[config.mk]
export PLATFORM = ihp-sg13g2
export DESIGN_NAME = reaction_timer_fsm_flat
export DESIGN_NICKNAME = d
export VERILOG_FILES = /design/src/rtl/reaction_pkg.sv /design/src/rtl/reaction_timer_fsm_if.sv /design/src/rtl/bcd_counter4.sv /design/src/rtl/reaction_timer_fsm.sv /design/src/flat_wrapper.sv
export SDC_FILE = /design/constraint.sdc
export NUM_CORES = 1
export LEC_CHECK = 0
export BUFFER_PORTS_ARGS = -buffer_cell sg13g2_buf_2
export CAP_MARGIN = 20
export CORE_MARGIN = 20
export CORE_UTILIZATION = 50
export DETAILED_ROUTE_END_ITERATION = 12
export HOLD_SLACK_MARGIN = 0.03
export PLACE_DENSITY = 0.73
export SYNTH_ARGS = -nofsm -noshare
export SYNTH_HDL_FRONTEND = slang
export SYNTH_SLANG_ARGS = --single-unit
[constraint.sdc]
create_clock -name clk -period 1.7 [get_ports clk]
set_input_delay 0 -clock clk [delete_from_list [all_inputs] [get_ports clk]]
set_output_delay 0 -clock clk [all_outputs]
set_load 0.02 [all_outputs]
[src/rtl/reaction_pkg.sv]
// Shared types and constants for the reaction timer.
// One-hot state encoding, BCD widths and parameter helpers.
package reaction_pkg;

   localparam int DIGIT_W = 4;
   localparam int BCD_W = 4 * DIGIT_W;
   localparam int TIMEOUT_MS_DEF = 9999;
   localparam int MIN_VALID_MS_DEF = 100;

   typedef enum logic [5:0] {
      S_IDLE        = 6'b000001,
      S_ARMED       = 6'b000010,
      S_TIMING      = 6'b000100,
      S_DONE        = 6'b001000,
      S_FALSE_START = 6'b010000,
      S_TIMED_OUT   = 6'b100000
   } state_e;

   // Binary constant (0..9999) to 4-digit BCD.
   function automatic logic [BCD_W-1:0] bin_to_bcd(input int v);
      logic [BCD_W-1:0] r;
      r[15:12] = 4'((v / 1000) % 10);
      r[11:8]  = 4'((v / 100) % 10);
      r[7:4]   = 4'((v / 10) % 10);
      r[3:0]   = 4'(v % 10);
      return r;
   endfunction

endpackage

[src/rtl/reaction_timer_fsm_if.sv]
// Event inputs and result outputs of the reaction timer.
// master drives the events, slave is the timer.
interface reaction_timer_fsm_if;
   import reaction_pkg::*;

   logic             tick_ms;
   logic             arm;
   logic             lights_out;
   logic             button;
   logic [BCD_W-1:0] result_bcd;
   logic             result_valid;
   logic             jump_start;
   logic             timing;
   logic             timeout;

   modport master (
      output tick_ms, arm, lights_out, button,
      input  result_bcd, result_valid, jump_start, timing, timeout
   );

   modport slave (
      input  tick_ms, arm, lights_out, button,
      output result_bcd, result_valid, jump_start, timing, timeout
   );

endinterface

[src/rtl/bcd_counter4.sv]
// Four-digit BCD up-counter with synchronous clear.
// Holds at max_i instead of incrementing past it.
module bcd_counter4
   import reaction_pkg::*;
(
   input  logic             clk,
   input  logic             rst,
   input  logic             clr_i,
   input  logic             inc_i,
   input  logic [BCD_W-1:0] max_i,
   output logic [BCD_W-1:0] val_o,
   output logic [BCD_W-1:0] nxt_o
);

   logic [BCD_W-1:0] val_q;
   logic [BCD_W-1:0] val_d;
   logic [BCD_W-1:0] inc_val;
   logic             carry;

   // Ripple the +1 through the digits, wrapping 9 to 0.
   always_comb begin
      inc_val = val_q;
      carry   = 1'b1;
      for (int i = 0; i < 4; i++) begin
         if (carry) begin
            if (val_q[i*DIGIT_W +: DIGIT_W] == 4'd9) begin
               inc_val[i*DIGIT_W +: DIGIT_W] = 4'd0;
            end else begin
               inc_val[i*DIGIT_W +: DIGIT_W] =
                  val_q[i*DIGIT_W +: DIGIT_W] + 4'd1;
               carry = 1'b0;
            end
         end
      end
   end

   // Saturate at max, then select clear / increment / hold.
   always_comb begin
      nxt_o = (val_q == max_i) ? val_q : inc_val;
      val_d = val_q;
      if (clr_i) begin
         val_d = '0;
      end else if (inc_i) begin
         val_d = nxt_o;
      end
   end

   // Count register.
   always_ff @(posedge clk) begin
      if (rst) begin
         val_q <= '0;
      end else begin
         val_q <= val_d;
      end
   end

   assign val_o = val_q;

endmodule

[src/rtl/reaction_timer_fsm.sv]
// Reaction timer: lights-out to button press in ms, BCD.
// Flags jump starts and timeouts; all outputs registered.
module reaction_timer_fsm
   import reaction_pkg::*;
#(
   parameter int TIMEOUT_MS   = TIMEOUT_MS_DEF,
   parameter int MIN_VALID_MS = MIN_VALID_MS_DEF
) (
   input logic                 clk,
   input logic                 rst,
   reaction_timer_fsm_if.slave io
);

   localparam logic [BCD_W-1:0] TO_BCD  = bin_to_bcd(TIMEOUT_MS);
   localparam logic [BCD_W-1:0] MIN_BCD = bin_to_bcd(MIN_VALID_MS);

   state_e           state_q;
   state_e           state_d;
   logic             btn_q;
   logic             press;
   logic             clr;
   logic             inc;
   logic [BCD_W-1:0] cnt;
   logic [BCD_W-1:0] cnt_nxt;
   logic             valid_q;
   logic             valid_d;
   logic             jump_q;
   logic             jump_d;
   logic             timing_q;
   logic             timing_d;
   logic             tmo_q;
   logic             tmo_d;

   assign press = io.button & ~btn_q;

   bcd_counter4 u_cnt (
      .clk   (clk),
      .rst   (rst),
      .clr_i (clr),
      .inc_i (inc),
      .max_i (TO_BCD),
      .val_o (cnt),
      .nxt_o (cnt_nxt)
   );

   // Next state and counter control; arm overrides every other event.
   always_comb begin
      state_d = state_q;
      clr     = 1'b0;
      inc     = 1'b0;
      unique case (state_q)
         S_IDLE: begin
            if (io.arm) begin
               state_d = S_ARMED;
               clr     = 1'b1;
            end
         end
         S_ARMED: begin
            if (io.arm) begin
               clr = 1'b1;
            end else if (press) begin
               state_d = S_FALSE_START;
            end else if (io.lights_out) begin
               state_d = S_TIMING;
               clr     = 1'b1;
            end
         end
         S_TIMING: begin
            if (io.arm) begin
               state_d = S_ARMED;
               clr     = 1'b1;
            end else if (press) begin
               state_d = S_DONE;
            end else if (io.tick_ms) begin
               inc = 1'b1;
               if (cnt_nxt == TO_BCD) begin
                  state_d = S_TIMED_OUT;
               end
            end
         end
         S_DONE, S_FALSE_START, S_TIMED_OUT: begin
            if (io.arm) begin
               state_d = S_ARMED;
               clr     = 1'b1;
            end
         end
         default: begin
            state_d = S_IDLE;
            clr     = 1'b1;
         end
      endcase
   end

   // Flags follow the state being entered so they appear one cycle after the event.
   always_comb begin
      valid_d  = (state_d == S_DONE);
      jump_d   = (state_d == S_FALSE_START) |
                 ((state_d == S_DONE) & (cnt < MIN_BCD));
      timing_d = (state_d == S_TIMING);
      tmo_d    = (state_d == S_TIMED_OUT);
   end

   // State, button history and flag registers.
   always_ff @(posedge clk) begin
      if (rst) begin
         state_q  <= S_IDLE;
         btn_q    <= 1'b0;
         valid_q  <= 1'b0;
         jump_q   <= 1'b0;
         timing_q <= 1'b0;
         tmo_q    <= 1'b0;
      end else begin
         state_q  <= state_d;
         btn_q    <= io.button;
         valid_q  <= valid_d;
         jump_q   <= jump_d;
         timing_q <= timing_d;
         tmo_q    <= tmo_d;
      end
   end

   assign io.result_bcd   = cnt;
   assign io.result_valid = valid_q;
   assign io.jump_start   = jump_q;
   assign io.timing       = timing_q;
   assign io.timeout      = tmo_q;

endmodule

[src/flat_wrapper.sv]
// flat-port wrapper written by rule: the top's interface ports become plain ports
module reaction_timer_fsm_flat import reaction_pkg::*;
#(
   parameter int TIMEOUT_MS   = TIMEOUT_MS_DEF,
   parameter int MIN_VALID_MS = MIN_VALID_MS_DEF
)
  (clk, rst, io_tick_ms, io_arm, io_lights_out, io_button, io_result_bcd, io_result_valid, io_jump_start, io_timing, io_timeout);
  reaction_timer_fsm_if io_i ();
  input logic clk;
  input logic rst;
  input wire logic [$bits(io_i.tick_ms)-1:0] io_tick_ms;
  input wire logic [$bits(io_i.arm)-1:0] io_arm;
  input wire logic [$bits(io_i.lights_out)-1:0] io_lights_out;
  input wire logic [$bits(io_i.button)-1:0] io_button;
  output wire logic [$bits(io_i.result_bcd)-1:0] io_result_bcd;
  output wire logic [$bits(io_i.result_valid)-1:0] io_result_valid;
  output wire logic [$bits(io_i.jump_start)-1:0] io_jump_start;
  output wire logic [$bits(io_i.timing)-1:0] io_timing;
  output wire logic [$bits(io_i.timeout)-1:0] io_timeout;
  assign io_i.tick_ms = io_tick_ms;
  assign io_i.arm = io_arm;
  assign io_i.lights_out = io_lights_out;
  assign io_i.button = io_button;
  assign io_result_bcd = io_i.result_bcd;
  assign io_result_valid = io_i.result_valid;
  assign io_jump_start = io_i.jump_start;
  assign io_timing = io_i.timing;
  assign io_timeout = io_i.timeout;
  reaction_timer_fsm #(.TIMEOUT_MS(TIMEOUT_MS), .MIN_VALID_MS(MIN_VALID_MS)) u_core (.clk(clk), .rst(rst), .io(io_i));
endmodule
==> out/summary.txt, run 1 <==
DR DRC count - 0
Reg power frac - 72.7%
GRT Residual Overflow - 0
global-route wire length before repair - 8.29 mm
critical path capture point type - flip-flop
max-fanout violation count - 0
largest family of logic cells by synthesized area - simple AND/OR/NAND/NOR gates
unrepaired setup endpoints after global routing - no
Setup Crit Path Kind - flip-flop to flip-flop
Period minus WS final - 1.49 ns
clock tree buffer depth - 2
drt initial violations - 62
Comb power frac - 5.9%
IO Pins - 26
ANT cells - 0
maximum number of pins on one net before global-route repair - 9
Net Sw Frac - 15.0%
post-route setup TNS - 0 ns
total CTS buffers - 5
internal power - 0.904 mW
Critical Path Start Type - flip-flop
vias in the first global route - 1,388
WP data required - 1.77 ns
Netlist Area Pre-Place - 2760 sq um
Final Total Pwr - 1.06 mW
Slew Viols, Final - 0
Die H - 114 um
final wirelength - 5.22 mm
std cell rows - 18
Yosys reg bits - 24
cell count after synthesis - 187
Worst Tran Pin Value - 0.349 ns
post-synthesis compound-gate area fraction - 12.4%
Slew HR - 86.1%
postcts setup bufs - 0
crit-path max FO - 8
fmax - 673 MHz
Max Cap Viol - 0
synth-to-layout area growth - 18.1%
fin nets - 251
Tapcells - 0
Yosys top cell area share - 42.6%
fraction of layout instances using a drive strength above 1 - 14.4%
I/O Buffers - 25
insertion delay to the later sink of the worst-skew pair - 0.19 ns
DR pass1 iterations - 4
syn_area_per_cell - 14.8 sq um
sequential area share after synthesis - 42.6%
wl on Metal2 - 2.90 mm
LEAKAGE - 122 nW
total die area - 13,100 sq um
Switch Pwr - 0.160 mW
Final Hold Viols - 0
CTS tree - built
Worst EP arrival - 1.56 ns
DR WL/cell - 21.5 um
DP Wirelength - 4.09 mm
DRT antenna net count - 0
H-tree levels - 2
mux cell area share after synthesis - 1.32%
clock power share - 21.4%
Synth area leader - dfrbpq_1
CTS Root Cell - buf_4
Max Clock Skew - 0.00537 ns
XOR/XNOR Fraction of Synth Area - 3.68%
layout filler cell count - 280
crit share post-route - 87.4%
Synth Warn # - 1
Worst-path clk slew - 0.05 ns
Total GRT Usage - 5.83%
type of the worst min-delay path - primary input to flip-flop
top post-synthesis cells by area - dfrbpq_1 43%, nor2_1 7.4%, a21oi_1 4.3%
clk sink count - 24
Core Box Area - 5030 sq um
gpl congestion - 0.484
wire length on Metal3 - 2.23 mm
outcome - complete, no violations
routed via count - 1,445
sequential cell area - 1180 sq um
routed length on Metal4 - 91 um
multi-input logic area - 1460 sq um
Setup Viol. Count Final - 0
vias per cell - 5.95
simple-gate share of the synthesized area - 35.4%
Max IR drop VDD - 3.05 mV
initial antenna violation count - 0
Synth cell types - 33
die width - 114 um
initial core utilization - 54.9%
PD cells - 326 nW/um^2
sequential cells by signal (all words and copies together) (netlist names):
signal and count:
u_core.btn_q 1, u_core.io.jump_start 1, u_core.io.timeout 1, u_core.state_q 5, u_core.u_cnt.val_o 16
timing repair:
| item | CTS | global route |
|---|---|---|
| hold buffers | 4 | 0 |
| endpoints found under the hold margin | 4 | 0 |
| gates resized for setup | 0 | 0 |
| setup endpoints to repair | 0 | 0 |
cells in the mapped netlist:
master / n
a21o_1: 5
a21oi_1: 13
a221oi_1: 3
a22oi_1: 5
and2_1: 8
and3_1: 3
and4_1: 4
buf_1: 3
buf_2: 1
buf_4: 1
buf_8: 1
dfrbpq_1: 24
inv_1: 9
mux2_1: 2
nand2_1: 12
nand2b_1: 8
nand3_1: 12
nand4_1: 6
nor2_1: 28
nor2b_1: 8
nor2b_2: 1
nor3_1: 6
nor3_2: 1
nor4_1: 2
nor4_2: 2
o21ai_1: 7
or2_1: 1
or3_1: 1
or3_2: 1
or4_1: 1
tiehi: 1
xnor2_1: 2
xor2_1: 5
power by group through the flow:
stage | Sequential [mW] | Clock (mW) | Combinational, mW
finish | 0.773 | 0.227 | 0.0633
global route | 0.772 | 0.261 | 0.0713
CTS | 0.773 | 0.237 | 0.0620
detailed placement | 0.783 | 0 | 0.0553
global placement | 0.783 | 0 | 0.0547
floorplan | 0.782 | 0 | 0.0392
final timing paths:
path                                             start                      to  slack (ns)  cells past startpoint
worst max-delay path             u_core.u_cnt.val_o[2]       u_core.io.timeout        0.21                      6
worst min-delay path                            io_arm       u_core.state_q[4]         0.1                      4
worst max register to register   u_core.u_cnt.val_o[2]       u_core.io.timeout        0.21                      6
worst min register to register  u_core.u_cnt.val_o[12]  u_core.u_cnt.val_o[12]        0.36                      2
metal layers:
metal / vias up / part of all wire (%) / GRT usage, %
Metal1: 762 / - / -
Metal5: - / 0 / 0
Metal2: 653 / 56 / 14.8
Metal3: 30 / 43 / 9.23
Metal4: 0 / 1.7 / 0
cell type report:
type / instances / area share, %
Tie cell: 24 / 5.35
Multi-Input combinational cell: 147 / 44.8
Timing Repair Buffer: 34 / 10.1
Inverter: 9 / 1.50
Sequential cell: 24 / 36.1
Clock buffer: 5 / 2.23
cell usage in the layout, fill, tap and decap left out, types with 3 or more instances in the layout:
cell / n
nor3_1: 6
dlygate4sd3_1: 4
a21oi_1: 13
inv_1: 9
o21ai_1: 7
nand4_1: 6
and4_1: 4
and2_1: 8
nor2_1: 28
xor2_1: 5
buf_4: 5
a22oi_1: 5
buf_2: 25
a21o_1: 5
nand2b_1: 8
nor2b_1: 8
a221oi_1: 3
buf_1: 5
and3_1: 3
tiehi: 24
nand2_1: 12
dfrbpq_1: 24
nand3_1: 12
cells by family (layout without fill, tap and decap cells):
| group | Yosys count | in the layout |
|---|---|---|
| other | 1 | 24 |
| and+or+nand+nor | 105 | 105 |
| muxes | 2 | 2 |
| DFF | 24 | 24 |
| buffers and inverters | 15 | 48 |
| AOI/OAI and AO/OA | 33 | 33 |
| xor gates and xnor gates | 7 | 7 |
critical path: stages (launching register included):
cell and delay (ns):
dfrbpq_1 0.24, nor2_1 0.23, and4_1 0.29, a21oi_1 0.10, or4_1 0.24, nor4_1 0.13, a21o_1 0.14
through the flow:
step                      setup WS (ns)  hold slack (ns)  utilization [%]  instance area (sq um)  cells
after floorplan                   0.354           0.0528                -                   2930    210
after global placement            0.230            0.163             62.0                   3120    234
after detailed placement          0.218            0.164             62.0                   3120    234
after CTS                         0.203           0.0907             64.8                   3260    243
after global routing             0.0450            0.118             64.8                   3260    243
final                             0.214           0.0979             64.8                   3260    243
Power figures use the tool's default switching activity.
==> run 2: changes to the inputs <==
==> constraint.sdc (replaced) <==
create_clock -name clk -period 1.6 [get_ports clk]
set_input_delay 0 -clock clk [delete_from_list [all_inputs] [get_ports clk]]
set_output_delay 0 -clock clk [all_outputs]
set_load 0.02 [all_outputs]
==> run 2 against run 1 <==
Against the previous run:
- register-to-register slack worse by 0.15 ns
- flip-flop and latch count did not move
- count of clock-buffer cells in the layout is the same
- combinational power grew 7.4%
- largest power group unchanged
==> out/summary.txt, run 2 (synthesis gave the netlist of run 1 again) <==
clock power share - 21.6% (+0.2 points)
routed length on Metal4 - 234 um (+160%)
Switch Pwr - 0.174 mW (+9.0%)
fin nets - 256 (+2.0%)
Worst EP arrival - 1.61 ns (+0.05 ns)
Slew HR - 89.4% (+3.3 points)
wl on Metal2 - 3.00 mm (+3.3%)
I/O Buffers - 25 (unchanged)
vias per cell - 6.01 (+1.0%)
Critical Path Start Type - flip-flop
CTS tree - built
clk sink count - 24 (unchanged)
Max IR drop VDD - 3.43 mV (+13%)
pre-CTS setup slack - 0.111 ns (-0.106 ns)
fin util - 65.6% (+0.83 points)
leading cell type in the layout, fill and taps excluded - nor2_1
final wirelength - 5.50 mm (+5.4%)
dpl cells - 235 (+0.43%)
Final Hold Viols - 0 (unchanged)
routed via count - 1,490 (+3.1%)
global-route wire length before repair - 9.01 mm (+8.6%)
critical path capture point type - flip-flop
Slew Viols, Final - 0 (unchanged)
Die H - 114 um (unchanged)
DR DRC count - 0 (unchanged)
Worst-path clk slew - 0.05 ns (about the same)
DRT antenna net count - 0 (unchanged)
Reg power frac - 72.4% (-0.3 points)
WP data required - 1.68 ns (-0.09 ns)
internal power - 0.960 mW (+6.2%)
crit share post-route - 95.7% (+8.3 points)
Worst Tran Pin Value - 0.267 ns (-0.0819 ns)
outcome - complete, no violations
Max Clock Skew - 0.0101 ns (+0.00468 ns)
initial core utilization - 54.9% (unchanged)
total die area - 13,100 sq um (unchanged)
Setup Crit Path Kind - flip-flop to flip-flop
fmax - 653 MHz (-3.0%)
wire length on Metal3 - 2.27 mm (+1.8%)
Post-Layout Cell Count - 248 (+2.1%)
Placed Area - 3130 sq um (+0.23%)
PD cells - 344 nW/um^2 (+5.3%)
unrepaired setup endpoints after global routing - no
LEAKAGE - 121 nW (-1.1%)
Core Box Area - 5030 sq um (unchanged)
Net Sw Frac - 15.3% (+0.33 points)
std cell rows - 18 (unchanged)
crit-path max FO - 6 (-2)
H-tree levels - 2 (unchanged)
Final WS setup - 0.0685 ns (-0.146 ns)
die width - 114 um (unchanged)
Comb power frac - 6.0% (about the same)
GRT Residual Overflow - 0 (unchanged)
IO Pins - 26 (unchanged)
insertion delay to the later sink of the worst-skew pair - 0.20 ns (about the same)
type of the worst min-delay path - primary input to flip-flop
total CTS buffers - 5 (unchanged)
vias in the first global route - 1,478 (+6.5%)
Period minus WS final - 1.53 ns (+0.0456 ns)
fraction of layout instances using a drive strength above 1 - 14.9% (+0.52 points)
max-fanout violation count - 0 (unchanged)
initial antenna violation count - 0 (unchanged)
synth-to-layout area growth - 19.6%
DR WL/cell - 22.2 um (+3.3%)
clock tree buffer depth - 2 (unchanged)
drt initial violations - 105 (+69%)
Setup Viol. Count Final - 0 (unchanged)
gpl congestion - 0.484 (about the same)
maximum number of pins on one net before global-route repair - 9 (unchanged)
CTS Root Cell - buf_4
Tapcells - 0 (unchanged)
max reg flops - 16 (unchanged)
Total GRT Usage - 6.25% (+0.42 points)
Max Cap Viol - 0 (unchanged)
DR pass1 iterations - 4 (unchanged)
most frequent cells in the layout - 27 x nor2_1, 26 x buf_2, 24 x dfrbpq_1, 24 x tiehi, 13 x a21oi_1
final instance area - 3300 sq um (+1.3%)
DP Wirelength - 4.32 mm (+5.6%)
post-route setup TNS - 0 ns (unchanged)
top sig layer - Metal4
ANT cells - 0 (unchanged)
==> run 2: layer usage <==
layer | up-vias | global-route usage [%]
Metal1 | 770 | -
Metal2 | 669 | 16.7
Metal3 | 51 | 9.26
Metal4 | 0 | 0
Metal5 | - | 0
==> run 2: stage by stage <==
step / total power, mW / hold WS (ns)
2_1_floorplan: 0.872 / 0.0528
6_report: 1.13 / 0.110
3_5_place_dp: 0.891 / 0.165
4_1_cts: 1.14 / 0.104
3_3_place_gp: 0.890 / 0.163
5_1_grt: 1.17 / 0.122
==> run 2: power by group through the flow <==
| stage | Clock (mW) | Combinational (mW) | Sequential (mW) |
|---|---|---|---|
| final | 0.245 | 0.0680 | 0.822 |
| after global routing | 0.277 | 0.0755 | 0.821 |
| after CTS | 0.253 | 0.0663 | 0.821 |
| after detailed placement | 0 | 0.0591 | 0.832 |
| after global placement | 0 | 0.0582 | 0.832 |
| after floorplan | 0 | 0.0416 | 0.831 |
==> run 2: what timing repair did <==
item / in CTS / in global routing
hold endpoints to repair: 4 / 0
hold buffers: 4 / 0
gates resized for setup: 0 / 1
setup buffers: 0 / 4
setup endpoints to repair: 0 / 3
==> run 2: layout make-up <==
cell class / count / area (sq um)
fillers: 267 / 1730
multi-input cells: 147 / 1460
flip-flops and latches: 24 / 1180
repair buffers: 39 / 367
tie cells: 24 / 174
clock buffers: 5 / 72.6
inverters: 9 / 49.0
==> run 2: final timing paths <==
kind                                from                      to  slack, ns  depth (start not counted)
setup / recovery       u_core.state_q[3]   u_core.u_cnt.val_o[8]       0.07                          6
hold / removal                    io_arm       u_core.state_q[4]       0.11                          4
setup reg to reg       u_core.state_q[3]   u_core.u_cnt.val_o[8]       0.07                          6
hold reg to reg   u_core.u_cnt.val_o[12]  u_core.u_cnt.val_o[12]       0.37                          2
==> run 2: critical path, cell delays in order, from the launching register on <==
cell	delay, ns
dfrbpq_1	0.23
nor4_2	0.28
and4_1	0.31
nand3_1	0.22
nor3_2	0.11
mux2_1	0.18
nor2b_2	0.08
==> run 3: changes to the inputs <==
--- a/config.mk
+++ b/config.mk
@@ -7,11 +7,11 @@
 export LEC_CHECK = 0
 export BUFFER_PORTS_ARGS = -buffer_cell sg13g2_buf_2
 export CAP_MARGIN = 20
-export CORE_MARGIN = 20
-export CORE_UTILIZATION = 50
+export CORE_MARGIN = 22
+export CORE_UTILIZATION = 56
 export DETAILED_ROUTE_END_ITERATION = 12
 export HOLD_SLACK_MARGIN = 0.03
-export PLACE_DENSITY = 0.73
+export PLACE_DENSITY = 0.8
 export SYNTH_ARGS = -nofsm -noshare
 export SYNTH_HDL_FRONTEND = slang
 export SYNTH_SLANG_ARGS = --single-unit
==> run 3 against run 2 <==
Against the previous run:
- combinational power increased by 0.6%
- power decreased by 0.68%
- first-iteration DRC count increased by 6.7%
- worst hold slack got worse by 0.013 ns
- sequential power about the same
- maximum frequency increased by 3.5%
- register-to-register slack improved by 0.05 ns
- via count decreased by 4.8%
==> out/summary.txt, run 3 (synthesis gave the netlist of run 1 again) <==
outcome - complete, no violations
fraction of layout instances using a drive strength above 1 - 14.7% (-0.23 points)
drt initial violations - 112 (+6.7%)
Comb power frac - 6.1% (about the same)
critical path's largest stage delay - 0.30 ns (about the same)
critical path capture point type - flip-flop
Reg power frac - 72.9% (+0.5 points)
post-route setup TNS - 0 ns (unchanged)
fin nets - 253 (-1.2%)
fin util - 68.7% (+3.1 points)
clk sink count - 24 (unchanged)
worst flop-to-flop path startpoint - u_core.state_q[3]
maximum number of pins on one net before global-route repair - 9 (unchanged)
crit-path max FO - 6 (unchanged)
ANT cells - 0 (unchanged)
initial antenna violation count - 0 (unchanged)
Max Cap Viol - 0 (unchanged)
Net Sw Frac - 14.6% (-0.70 points)
Critical Path Start Type - flip-flop
synth-to-layout area growth - 18.7%
DR DRC count - 0 (unchanged)
Final WS setup - 0.121 ns (+0.0521 ns)
Slowest cell on crit path - and4_1
routed via count - 1,418 (-4.8%)
max-fanout violation count - 0 (unchanged)
Setup Crit Path Kind - flip-flop to flip-flop
Worst-path clk slew - 0.05 ns (about the same)
Final Hold Viols - 0 (unchanged)
Post-Layout Cell Count - 245 (-1.2%)
most frequent cells in the layout - 27 x nor2_1, 25 x buf_2, 24 x dfrbpq_1, 24 x tiehi, 13 x a21oi_1
DR WL/cell - 20.4 um (-8.2%)
Period minus WS final - 1.48 ns (-0.0521 ns)
H-tree levels - 2 (unchanged)
Setup Viol. Count Final - 0 (unchanged)
layout filler cell count - 257 (-3.7%)
Max IR drop VDD - 2.36 mV (-31%)
sequential cell area - 1180 sq um (unchanged)
die width - 114 um (about the same)
R2R Setup Slk - 0.12 ns (+0.05 ns)
pre-CTS setup slack - 0.152 ns (+0.0407 ns)
internal power - 0.962 mW (+0.14%)
Worst Hold Path Cells - 5 (+1)
WP data required - 1.68 ns (about the same)
crit path buf inv count - 0 (unchanged)
Max Clock Skew - 0.00567 ns (-0.00438 ns)
Switch Pwr - 0.165 mW (-5.2%)
IO Pins - 26 (unchanged)
wire length on Metal3 - 2.07 mm (-8.7%)
DRT antenna net count - 0 (unchanged)
vias in the first global route - 1,386 (-6.2%)
dpl cells - 236 (+0.43%)
Slew HR - 90.8% (+1.4 points)
initial core utilization - 57.9% (+3.0 points)
Die H - 114 um (about the same)
worst hold start - io_tick_ms
LEAKAGE - 102 nW (-15%)
GRT Residual Overflow - 0 (unchanged)
wl on Metal2 - 2.77 mm (-7.6%)
DP Wirelength - 3.97 mm (-8.1%)
final wirelength - 4.99 mm (-9.3%)
crit share post-route - 92.5% (-3.3 points)
fmax - 676 MHz (+3.5%)
type of the worst min-delay path - primary input to flip-flop
max reg flops - 16 (unchanged)
crit-path cells - nor4_2, and4_1, nand3_1, a21o_1, a221oi_1, nor2_1
clock power share - 21.0% (-0.6 points)
leading cell type in the layout, fill and taps excluded - nor2_1
CTS tree - built
insertion delay to the later sink of the worst-skew pair - 0.19 ns (about the same)
global-route wire length before repair - 8.00 mm (-11%)
gpl congestion - 0.493 (+2.0%)
Tapcells - 0 (unchanged)
unrepaired setup endpoints after global routing - no
clock tree buffer depth - 2 (unchanged)
std cell rows - 18 (unchanged)
total CTS buffers - 5 (unchanged)
RR Endpoint - u_core.u_cnt.val_o[3]
hold path endpoint - u_core.u_cnt.val_o[9]
I/O Buffers - 25 (unchanged)
vias per cell - 5.79 (-3.7%)
Worst EP arrival - 1.56 ns (-0.05 ns)
PD cells - 344 nW/um^2 (about the same)
total die area - 13,000 sq um (-0.16%)
Total GRT Usage - 5.63% (-0.62 points)
routed length on Metal4 - 146 um (-38%)
multi-input logic area - 1460 sq um (unchanged)
CTS Root Cell - buf_4
Core Box Area - 4770 sq um (-5.2%)
Slew Viols, Final - 0 (unchanged)
R2R depth - 6 (unchanged)
DR pass1 iterations - 4 (unchanged)
Worst Tran Pin Value - 0.231 ns (-0.0357 ns)
family with the most delay on the worst path - simple AND/OR/NAND/NOR gates
## run 3: changes by cell type in the layout (fill, tap and decap cells not counted), sizes merged
| cell | change |
|---|---|
| buf | -3 |
## run 3: worst max path at each step
stage,startpoint,end,slack (ns),cells past startpoint
6_report,u_core.state_q[3],u_core.u_cnt.val_o[3],0.12,6
3_3_place_gp,u_core.state_q[3],u_core.u_cnt.val_o[8],0.19,6
3_5_place_dp,u_core.state_q[3],u_core.u_cnt.val_o[3],0.15,6
2_1_floorplan,u_core.state_q[3],u_core.u_cnt.val_o[8],0.25,7
5_1_grt,u_core.u_cnt.val_o[7],u_core.u_cnt.val_o[3],0.005,6
4_1_cts,u_core.state_q[3],u_core.u_cnt.val_o[3],0.14,6
## run 3: timing repair
action | CTS | global route
endpoints found under the hold margin | 4 | 0
setup buffers | 0 | 0
hold buffers | 4 | 0
resized for setup | 0 | 1
endpoints found under the setup margin | 0 | 2
## run 3: area by class of cell
class	count	area share (%)
clock buffers	5	2.21
inverters	9	1.50
repair buffers	36	10.5
flip-flops and latches	24	35.9
tie cells	24	5.32
multi-input cells	147	44.6
## run 3: power by group through the flow
stage / Combinational, mW / Sequential, mW / Clock [mW]
final: 0.0684 / 0.822 / 0.237
after detailed placement: 0.0602 / 0.832 / 0
after CTS: 0.0674 / 0.821 / 0.247
after floorplan: 0.0416 / 0.831 / 0
after global placement: 0.0586 / 0.831 / 0
after global routing: 0.0767 / 0.821 / 0.267
## run 3: stage by stage
stage               hold slack [ns]  cell area [sq um]  total power, mW
CTS                          0.0854               3270             1.14
finish                       0.0971               3280             1.13
detailed placement            0.168               3140            0.892
global placement              0.163               3140            0.890
global route                  0.115               3280             1.16
floorplan                    0.0528               2930            0.872
## run 3: worst reg2reg max path: cells and delay by family, from the launching register on
kind	cells	stage delay, ns
flops	1	0.22
compound gates	2	0.34
simple gates	4	0.79
## run 3: routing by layer
layer	vias up	part of all wire, %	track usage (%)
Metal5	-	0	0
Metal4	0	2.9	0
Metal3	29	41	7.92
Metal2	619	56	15.6
Metal1	770	-	-
